$ cat src/rtl/pulse_meter_pkg.sv
// Shared constants for the pulse meter: FSM state encoding and default sizing.
package pulse_meter_pkg;

  localparam int CW_DEFAULT   = 8;
  localparam int SYNC_DEFAULT = 2;

  localparam logic [1:0] ST_IDLE = 2'd0;
  localparam logic [1:0] ST_ARM  = 2'd1;
  localparam logic [1:0] ST_HIGH = 2'd2;
  localparam logic [1:0] ST_LOW  = 2'd3;

endpackage

$ cat src/rtl/pulse_meter_edge_sync.sv
// Brings the asynchronous pulse train into the clock domain and derives
// single-cycle rise/fall strobes from the synchronized level.
module edge_sync
  import pulse_meter_pkg::*;
#(
  parameter int SYNC = SYNC_DEFAULT
) (
  input  logic clock,
  input  logic reset,
  input  logic signal,
  output logic s,
  output logic rise,
  output logic fall
);

  logic [SYNC-1:0] chain;
  logic [SYNC-1:0] filled;
  logic            sp;
  logic            seenlow;

  // A level already high when reset is released must not look like a rise,
  // so rises are only accepted once a genuine low has come out of the chain.
  always_ff @(posedge clock or posedge reset) begin
    if (reset) begin
      chain   <= '0;
      filled  <= '0;
      sp      <= 1'b0;
      seenlow <= 1'b0;
    end else begin
      chain  <= {chain[SYNC-2:0], signal};
      filled <= {filled[SYNC-2:0], 1'b1};
      sp     <= s;
      if (filled[SYNC-1] && !s) begin
        seenlow <= 1'b1;
      end
    end
  end

  assign s    = chain[SYNC-1];
  assign rise = s & ~sp & seenlow;
  assign fall = ~s & sp;

endmodule

$ cat src/rtl/pulse_meter.sv
// Measures high time and rising-to-rising period of an asynchronous pulse
// train, with a sticky timeout flag when no period completes in time.
module pulse_meter
  import pulse_meter_pkg::*;
#(
  parameter int CW   = CW_DEFAULT,
  parameter int SYNC = SYNC_DEFAULT
) (
  input  logic          clock,
  input  logic          reset,
  input  logic          on,
  input  logic          signal,
  output logic [CW-1:0] width,
  output logic [CW-1:0] period,
  output logic          valid,
  output logic          ovf
);

  localparam logic [CW-1:0] PMAX = '1;
  localparam logic [CW-1:0] ONE  = CW'(1);

  logic          s;
  logic          rise;
  logic          fall;
  logic [1:0]    state;
  logic [CW-1:0] hcnt;
  logic [CW-1:0] pcnt;

  edge_sync #(.SYNC(SYNC)) u_sync (
    .clock  (clock),
    .reset  (reset),
    .signal (signal),
    .s      (s),
    .rise   (rise),
    .fall   (fall)
  );

  // The rise that starts a measurement counts as cycle 1 of the next period,
  // and the fall cycle belongs to the low phase, so width=H and period=H+L.
  always_ff @(posedge clock or posedge reset) begin
    if (reset) begin
      state  <= ST_IDLE;
      hcnt   <= '0;
      pcnt   <= '0;
      width  <= '0;
      period <= '0;
      valid  <= 1'b0;
      ovf    <= 1'b0;
    end else begin
      valid <= 1'b0;
      if (!on) begin
        state <= ST_IDLE;
        hcnt  <= '0;
        pcnt  <= '0;
      end else begin
        case (state)
          ST_IDLE: begin
            hcnt  <= '0;
            pcnt  <= '0;
            state <= ST_ARM;
          end
          ST_ARM: begin
            if (rise) begin
              hcnt  <= ONE;
              pcnt  <= ONE;
              state <= ST_HIGH;
            end
          end
          ST_HIGH: begin
            if (pcnt == PMAX) begin
              ovf   <= 1'b1;
              hcnt  <= '0;
              pcnt  <= '0;
              state <= ST_ARM;
            end else if (fall) begin
              pcnt  <= pcnt + ONE;
              state <= ST_LOW;
            end else if (s) begin
              pcnt <= pcnt + ONE;
              hcnt <= hcnt + ONE;
            end
          end
          default: begin
            // A rise at the limit still completes a legal period before timing out.
            if (rise) begin
              width  <= hcnt;
              period <= pcnt;
              valid  <= 1'b1;
              ovf    <= 1'b0;
              hcnt   <= ONE;
              pcnt   <= ONE;
              state  <= ST_HIGH;
            end else if (pcnt == PMAX) begin
              ovf   <= 1'b1;
              hcnt  <= '0;
              pcnt  <= '0;
              state <= ST_ARM;
            end else begin
              pcnt <= pcnt + ONE;
            end
          end
        endcase
      end
    end
  end

endmodule

$ cat config.mk
export PLATFORM = ihp-sg13g2
export DESIGN_NAME = pulse_meter
export DESIGN_NICKNAME = d
export VERILOG_FILES = /design/src/rtl/pulse_meter_pkg.sv /design/src/rtl/pulse_meter_edge_sync.sv /design/src/rtl/pulse_meter.sv
export SDC_FILE = /design/constraint.sdc
export NUM_CORES = 1
export LEC_CHECK = 0
export BUFFER_PORTS_ARGS = -buffer_cell sg13g2_buf_2
export CAP_MARGIN = 25
export CORE_MARGIN = 20
export CORE_UTILIZATION = 52
export DETAILED_ROUTE_END_ITERATION = 8
export GPL_ROUTABILITY_DRIVEN = 0
export MAX_ROUTING_LAYER = Metal4
export PLACE_DENSITY_LB_ADDON = 0.12
export RECOVER_POWER = 100
export SLEW_MARGIN = 20
export SYNTH_ARGS = -nofsm -noshare
export SYNTH_HDL_FRONTEND = slang
export SYNTH_SLANG_ARGS = --single-unit
$ cat constraint.sdc
create_clock -name clock -period 1.25 [get_ports clock]
set_clock_uncertainty 0.2 [all_clocks]
set_input_delay 0.25 -clock clock [delete_from_list [all_inputs] [get_ports clock]]
set_output_delay 0.25 -clock clock [all_outputs]
set_load 0.03 [all_outputs]
==> results of run 1 <==
[final timing paths]
path,from,endpoint
setup / recovery,u_sync.chain[1],period[5]
hold / removal,u_sync.filled[0],u_sync.filled[1]
setup reg to reg,u_sync.chain[1],period[5]
hold reg to reg,u_sync.filled[0],u_sync.filled[1]
max in group asynchronous,reset,width[5]
min in group asynchronous,reset,u_sync.chain[1]
[cell families after synthesis]
family | share of synthesized area
multiplexers | 0.0862
buffers and inverters | 0.0558
AO/OA/AOI/OAI | 0.118
XOR/XNOR | 0.00405
flip-flops | 0.575
AND/OR/NAND/NOR | 0.159
other | 0.00203
[registers in the layout (all words and copies together), names as in the netlist, 2 cells and up]
name and flops:
width 8, u_sync.filled 2, hcnt 8, u_sync.chain 2
pcnt 8, period 8, state 2
[area by class of cell]
cell class                      instances  share of cell area
Clock buffer                            9              0.0285
Multi-Input combinational cell        119               0.298
Timing Repair Buffer                   94               0.203
Inverter                                8             0.00988
Clock inverter                          6             0.00711
Sequential cell                        42               0.452
Tie cell                                1             0.00158
[metrics by stage]
step,power [mW],setup WS [ns],utilization
final,2.66,-0.0445,0.700
after global routing,2.76,-0.115,0.700
after CTS,2.66,-0.0169,0.675
after detailed placement,2.07,-0.113,0.629
after global placement,2.06,-0.106,0.629
after floorplan,2.00,0.0128,-
[metal layers]
metal / vias to the layer above / GRT usage / wire length (um)
Metal1: 864 / - / -
Metal2: 728 / 0.146 / 3410
Metal3: 43 / 0.0921 / 2680
Metal4: 0 / 0 / 230
Metal5: - / - / 0
[synthesized netlist by cell type (2+ instances only)]
cell type,n
dfrbpq_1,42
o21ai_1,25
mux2_1,17
nand2_1,11
nor2_1,9
a21o_1,8
inv_1,8
nand3_1,8
a21oi_1,6
buf_8,5
nand3b_1,4
nor3_1,4
or2_1,4
and4_1,3
nand2b_1,3
nor4_1,3
and2_1,2
buf_4,2
nand4_1,2
nor3_2,2
[timing repair]
| action | in CTS | in global routing |
|---|---|---|
| setup endpoints to repair | 29 | 35 |
| hold endpoints to repair | 2 | 0 |
| hold buffers | 2 | 0 |
| setup buffers | 6 | 10 |
| pin swaps | 8 | 18 |
| resized for setup | 12 | 19 |
[where the power goes]
part / internal (mW) / switching [mW] / total (mW)
logic: 0.0916 / 0.110 / 0.201
clock network: 0.279 / 0.306 / 0.584
registers: 1.85 / 0.0163 / 1.87
total: 2.22 / 0.432 / 2.66
==> flow_summary.yaml, run 1 <==
clock_tree:
  clock_path_buffers: 2
  cts_buffers: 9
  htreeDepth: 3
  clkSinkCount: 42
  tritoncts: "done"
  clk_latency_ns: 0.23
  path_clk_slew_ns: 0.04
  cts-root-buf: "buf_4"
yosys:
  yosysTopAreaCellShare: 0.575
  yosysTopAreaCell: "dfrbpq_1"
  ys_ff_latch: 42
  synth_ff_type: "dfrbpq_1"
  synthTopCellsByArea: "dfrbpq_1 57%, mux2_1 8.6%, o21ai_1 6.3%, buf_8 3.3%, a21o_1 2.8%"
  syn-cell-area_um2: 3580
  synth-seq-area-share: 0.575
  syn_inst: 178
  yosys_warnings: 1
  syn_avg_cell_area_um2: 20.1
  syn-num-nets: 182
  yosysUniqueCellTypes: 30
setup_path:
  path_depth: 6
  critPathMaxFanout: 8
  cp_num_buf_inv: 3
  path_cells: "nand3b_1, buf_2, nor3_2, buf_8, buf_16, mux2_1"
  critPathLaunchType: "register"
  cp.required_ns: 1.16
  critPathKind: "register to register"
  endpoint_kind: "register"
  worstPathArrival_ns: 1.20
  rrSetupSlack_ns: -0.04
  max_stage_delay_ns: 0.21
  rr_worst_depth: 6
  crit_family: "buffers and inverters"
  slowest_stage: "dfrbpq_2"
timing:
  worst_slack_ns: -0.0445
  max-slew-margin-rel: 0.909
  post-route-period-util: 1.04
  fmax_mhz: 772
  finalCriticalPeriod_ns: 1.29
  finalHoldWorstSlack_ns: 0.000343
  drv_fanout: 0
  drv_slew: 0
  setup_tns_ns: -0.582
  hold_viol_final: 0
  worstMarginPinSlew_ns: 0.229
  setup_viol: 21
  rsz0062_at_grt: "true"
worst_hold_path:
  hold_depth: 0
  hold_path.class: "register to register"
routing:
  drtIter0Drc: 85
  antenna_left: 0
  wl_per_cell_um: 22.7
  via_per_inst: 5.86
  routed_wl_mm: 6.32
  num_vias: 1635
  drtPass1Iterations: 4
  drc: 0
finish:
  antenna_cells: 0
  multi_input_area_um2: 1370
  layout-drive-gt1-share: 0.262
  stdcell_area_um2: 4590
  layout_common_cells: "53 x buf_1, 32 x dfrbpq_1, 29 x buf_2, 25 x o21ai_1, 17 x mux2_1"
  num-fill-cells: 308
  layout_commonest_cell: "buf_1"
  syn_to_final_growth_pct: 28.2
  instances_no_fill: 279
  fin_nets: 279
  register_area_um2: 2080
floorplanning:
  start_util: 0.546
  dieArea_um2: 15100
  die_h_um: 123
  core_um2: 6550
  rows: 21
  n_tap_cell: 0
  ios: 22
  die_w_um: 123
pwr:
  ir_worst_vdd_mv: 7.32
  p_leak_nw: 153
  powerDensity_nw_per_um2: 578
place:
  dpl-instance-area_um2: 4120
  dp_hpwl_mm: 4.56
  placed_cells: 247
  portBuffers: 21
global_route:
  grt_overflow: 0
  first_global_vias: 1618
  grt_max_degree: 9
  antenna_found_initial: 0
  grtUsageTotal: 0.0806
  grt_pass1_wl_mm: 9.89
status:
  status: "complete, but fails checks"
  violations: "negative setup slack"
job:
  maxCapViolations: 0
No activity file was read; power rests on OpenSTA's default activity.
==> run 2, diff against run 1 <==
==> constraint.sdc (replaced) <==
create_clock -name clock -period 1.25 [get_ports clock]
set_clock_uncertainty 0.2 [all_clocks]
set_input_delay 0.0625 -clock clock [delete_from_list [all_inputs] [get_ports clock]]
set_output_delay 0.0625 -clock clock [all_outputs]
set_load 0.03 [all_outputs]
==> run 2 against run 1 <==
Effect of this change:
- the flow still finishes with violations (negative setup slack)
- first-iteration DRC count is 8.2% higher
- clock power rose by 1%
- critical path type unchanged
- largest cell class unchanged
- flip-flop and latch count did not move
==> flow_summary.yaml, run 2 (synthesis results as in run 1) <==
pwr:
  powerDensity_nw_per_um2: 597
  intPower_mw: 2.22
  netSwitchingPower_mw: 0.441
  ir_worst_vdd_mv: 2.74
  seq_power_share: 0.700
  p_leak_nw: 155
  clockPowerShare: 0.222
  swShare: 0.166
  combPwrFrac: 0.078
routing:
  antenna_left: 0
  num_vias: 1669
  routed_wl_mm: 6.71
  drc: 0
  via_per_inst: 6.11
  drtIter0Drc: 92
  wl_per_cell_um: 24.6
  drtPass1Iterations: 4
clock_tree:
  clock_path_buffers: 2
  cts-root-buf: "buf_4"
  clk_latency_ns: 0.23
  htreeDepth: 3
  clkSinkCount: 42
  path_clk_slew_ns: 0.05
  cts_buffers: 9
  tritoncts: "done"
floorplanning:
  n_tap_cell: 0
  core_um2: 6550
  rows: 21
  die_w_um: 123
  start_util: 0.546
  dieArea_um2: 15100
  die_h_um: 123
  ios: 22
timing:
  setup_tns_ns: -0.0807
  drv_fanout: 0
  drv_slew: 0
  hold_viol_final: 0
  setup_viol: 7
  fmax_mhz: 778
  post-route-period-util: 1.03
  rsz0062_at_grt: "true"
  worst_slack_ns: -0.0354
  finalCriticalPeriod_ns: 1.29
  worstMarginPinSlew_ns: 0.247
  max-slew-margin-rel: 0.901
global_route:
  antenna_found_initial: 0
  grt_pass1_wl_mm: 10.3
  grt_overflow: 0
  grtUsageTotal: 0.0859
  first_global_vias: 1611
  grt_max_degree: 9
setup_path:
  crit_top_cell: "o21ai_1"
  max_stage_delay_ns: 0.23
  path_cells: "nand3b_1, a21o_2, o21ai_1, buf_1, nand2_1, o21ai_1"
  endpoint_kind: "register"
  critPathLaunchType: "register"
  cp_num_buf_inv: 1
  worstPathArrival_ns: 1.18
  cp.required_ns: 1.15
  critPathKind: "register to register"
  crit_family: "compound AO/OA/AOI/OAI gates"
  critPathMaxFanout: 4
  slowest_stage: "o21ai_1"
worst_hold_path:
  hold_path.class: "register to register"
status:
  status: "complete, but fails checks"
  violations: "negative setup slack"
place:
  dp_hpwl_mm: 4.67
  portBuffers: 21
finish:
  syn_to_final_growth_pct: 24.6
  layout-drive-gt1-share: 0.216
  layout_common_cells: "61 x buf_1, 34 x dfrbpq_1, 25 x o21ai_1, 17 x mux2_1, 15 x buf_2"
  post-route-util: 0.681
  antenna_cells: 0
  layout_commonest_cell: "buf_1"
  fin_nets: 273
job:
  maxCapViolations: 0
run 2: cell types whose count changed in the layout (fill, tap and decap cells not counted), sizes merged:
cell         before  now
buf             101   93
dlygate4sd3       2    4
run 2: worst register-to-register path, delay by kind of cell, from the launching register on:
kind,cells,stage delay (ns)
AOI/OAI and AO/OA,3,0.47
DFF,1,0.19
and+or+nand+nor,2,0.16
buffers and inverters,1,0.13
run 2: final timing paths:
| path | from | to | slack (ns) | cells past startpoint |
|---|---|---|---|---|
| setup / recovery | state[1] | pcnt[4] | -0.04 | 6 |
| hold / removal | u_sync.filled[0] | u_sync.filled[1] | 0.0009 | 0 |
| setup reg to reg | state[1] | pcnt[4] | -0.04 | 6 |
| hold reg to reg | u_sync.filled[0] | u_sync.filled[1] | 0.0009 | 0 |
| max in group asynchronous | reset | u_sync.chain[0] | 0.08 | 5 |
| min in group asynchronous | reset | period[7] | 0.33 | 3 |
run 2: power by group through the flow:
stage	combinational, mW	clock [mW]	sequential (mW)
2_1_floorplan	0.0955	0	1.90
3_3_place_gp	0.167	0	1.88
3_5_place_dp	0.171	0	1.88
4_1_cts	0.190	0.606	1.86
5_1_grt	0.223	0.660	1.86
6_report	0.207	0.591	1.86
run 2: final cells by class:
cell class	instances	area (um2)
Clock buffer	9	131
Clock inverter	6	32.7
Fill cell	317	2090
Inverter	8	43.5
Multi-Input combinational cell	119	1380
Sequential cell	42	2070
Tie cell	1	7.26
Timing Repair Buffer	88	797
run 2: timing repair:
action                                  CTS  global route
hold endpoints to repair                  6             0
setup buffers                             8             7
endpoints found under the setup margin   27            31
pin swaps                                12            15
hold buffers                              4             0
gates resized for setup                  15            25
run 2: layer usage:
layer | vias to the layer above | global-route usage | wire (um)
Metal1 | 849 | - | -
Metal4 | 0 | 0 | 296
Metal2 | 761 | 0.168 | 3590
Metal3 | 59 | 0.0888 | 2830
Metal5 | - | - | 0
run 2: through the flow:
step / area, um2 / setup WS, ns / cells / hold slack, ns / total power, mW
after floorplan: 3580 / 0.0128 / 178 / -0.105 / 2.00
after CTS: 4340 / -0.0228 / 266 / 0.00309 / 2.66
after detailed placement: 4010 / -0.0960 / 239 / -0.0457 / 2.06
final: 4460 / -0.0354 / 273 / 0.000873 / 2.66
after global routing: 4460 / -0.105 / 273 / 0.00549 / 2.75
after global placement: 4010 / -0.0473 / 239 / -0.0457 / 2.05
==> run 3, diff against run 2 <==
CORE_UTILIZATION = 45   (was 52)
==> run 3 against run 2 <==
Effect of this change:
- the flow finishes with violations (negative hold slack, negative setup slack)
- clock-buffer cell count did not move
- sequential power barely moved
- combinational power fell by 7%
- final cell count rose by 1.8%
- global-route usage fell by 0.92 points
- critical path type unchanged
- hold slack got worse by 0.032 ns
- sequential share of layout area fell by 0.26 points
==> flow_summary.yaml, run 3 (synthesis results as in run 1) <==
setup_path:
  critPathMaxFanout: 4
  critPathLaunchType: "register"
  crit_top_cell: "o21ai_1"
  cp.required_ns: 1.16
  path_cells: "nand3b_1, buf_2, o21ai_1, buf_2, nor2_2, o21ai_1, o21ai_1"
  worstPathArrival_ns: 1.19
  endpoint_kind: "register"
  cp-endpoint: "pcnt[1]"
  max_stage_delay_ns: 0.21
  slowest_stage: "dfrbpq_2"
  path_depth: 7
  crit_family: "compound AO/OA/AOI/OAI gates"
  rrSetupSlack_ns: -0.03
  rr_startpoint: "u_sync.chain[1]"
  r2r_end: "pcnt[1]"
  rr_worst_depth: 7
  cp_num_buf_inv: 2
  startpoint: "u_sync.chain[1]"
  critPathKind: "register to register"
finish:
  instances_no_fill: 278
  layout-drive-gt1-share: 0.183
  antenna_cells: 0
  layout_common_cells: "71 x buf_1, 33 x dfrbpq_1, 25 x o21ai_1, 17 x mux2_1"
  fin_nets: 278
  syn_to_final_growth_pct: 25.4
  layout_commonest_cell: "buf_1"
clock_tree:
  clkSinkCount: 42
  clock_path_buffers: 2
  htreeDepth: 3
  tritoncts: "done"
  path_clk_slew_ns: 0.05
  clk_latency_ns: 0.23
  cts_buffers: 9
  cts-root-buf: "buf_4"
floorplanning:
  dieArea_um2: 16700
  die_h_um: 129
  start_util: 0.485
  ios: 22
  n_tap_cell: 0
  core_um2: 7380
  die_w_um: 129
  rows: 22
timing:
  worstMarginPinSlew_ns: 0.254
  drv_slew: 0
  finalCriticalPeriod_ns: 1.28
  hold_viol_final: 3
  post-route-period-util: 1.02
  max-slew-margin-rel: 0.899
  setup_tns_ns: -0.204
  fmax_mhz: 781
  worst_slack_ns: -0.0312
  rsz0062_at_grt: "true"
  setup_viol: 17
  drv_fanout: 0
  finalHoldWorstSlack_ns: -0.0309
global_route:
  grt_pass1_wl_mm: 10.1
  first_global_vias: 1655
  grtUsageTotal: 0.0766
  antenna_found_initial: 0
  grt_max_degree: 9
  grt_overflow: 0
routing:
  drtIter0Drc: 45
  metal3_length_mm: 2.80
  wl_per_cell_um: 23.2
  metal4_length_um: 67
  num_vias: 1606
  drc: 0
  wirelength_metal2_mm: 3.58
  routed_wl_mm: 6.45
  drtPass1Iterations: 4
  via_per_inst: 5.78
  antenna_left: 0
status:
  status: "complete, but fails checks"
  violations: "negative hold slack, negative setup slack"
job:
  maxCapViolations: 0
place:
  dp_hpwl_mm: 4.67
  portBuffers: 21
  placed_cells: 245
pwr:
  ir_worst_vdd_mv: 5.97
  power_mw: 2.65
  powerDensity_nw_per_um2: 590
  p_leak_nw: 205
worst_hold_path:
  hold_path.class: "primary input to async pin"
-- run 3: area by class of cell --
cell class,count,area [um2]
fillers,388,2900
flip-flops and latches,42,2070
multi-input cells,119,1370
repair buffers,93,831
clock buffers,9,131
inverters,8,43.5
clock inverters,6,32.7
tie cells,1,7.26
-- run 3: worst register-to-register path: cells and delay by family (launching register included) --
kind                   cells  stage delay, ns
AND/OR/NAND/NOR            2            0.16
flip-flops                 1            0.21
buffers and inverters      2            0.27
AO/OA/AOI/OAI              3            0.33
-- run 3: report_power, final --
group | total [mW] | switching, mW | internal [mW]
Clock | 0.588 | 0.309 | 0.279
Sequential | 1.87 | 0.0147 | 1.85
Combinational | 0.193 | 0.113 | 0.0799
-- run 3: worst min-delay path by stage --
| stage | from | endpoint | slack (ns) | cells after the start |
|---|---|---|---|---|
| 2_1_floorplan | signal | u_sync.chain[0] | -0.11 | 0 |
| 3_3_place_gp | signal | u_sync.chain[0] | -0.04 | 1 |
| 3_5_place_dp | signal | u_sync.chain[0] | -0.05 | 1 |
| 4_1_cts | reset | period[2] | 0.0007 | 2 |
| 5_1_grt | reset | period[2] | -0.01 | 2 |
| 6_report | reset | period[2] | -0.03 | 2 |
-- run 3: through the flow --
step | hold WS, ns | setup slack [ns] | utilization | cell area, um2
final | -0.0309 | -0.0312 | 0.608 | 4490
after global routing | -0.0116 | -0.121 | 0.608 | 4490
after CTS | 0.000693 | 0.000860 | 0.592 | 4370
after detailed placement | -0.0459 | -0.0936 | 0.550 | 4060
after global placement | -0.0441 | -0.0988 | 0.550 | 4060
after floorplan | -0.105 | 0.0128 | - | 3580
-- run 3: per-layer routing --
metal / global-route usage / vias up / part of all wire
Metal3: 0.0852 / 17 / 0.43
Metal4: 0 / 0 / 0.010
Metal1: - / 862 / -
Metal5: - / - / 0
Metal2: 0.142 / 727 / 0.55
-- run 3: repair_timing --
| item | in CTS | in global routing |
|---|---|---|
| endpoints found under the setup margin | 27 | 31 |
| cloned | 0 | 0 |
| hold buffers | 3 | 0 |
| pin swaps | 7 | 21 |
| setup buffers | 5 | 11 |
| endpoints found under the hold margin | 4 | 0 |
| resized for setup | 14 | 21 |
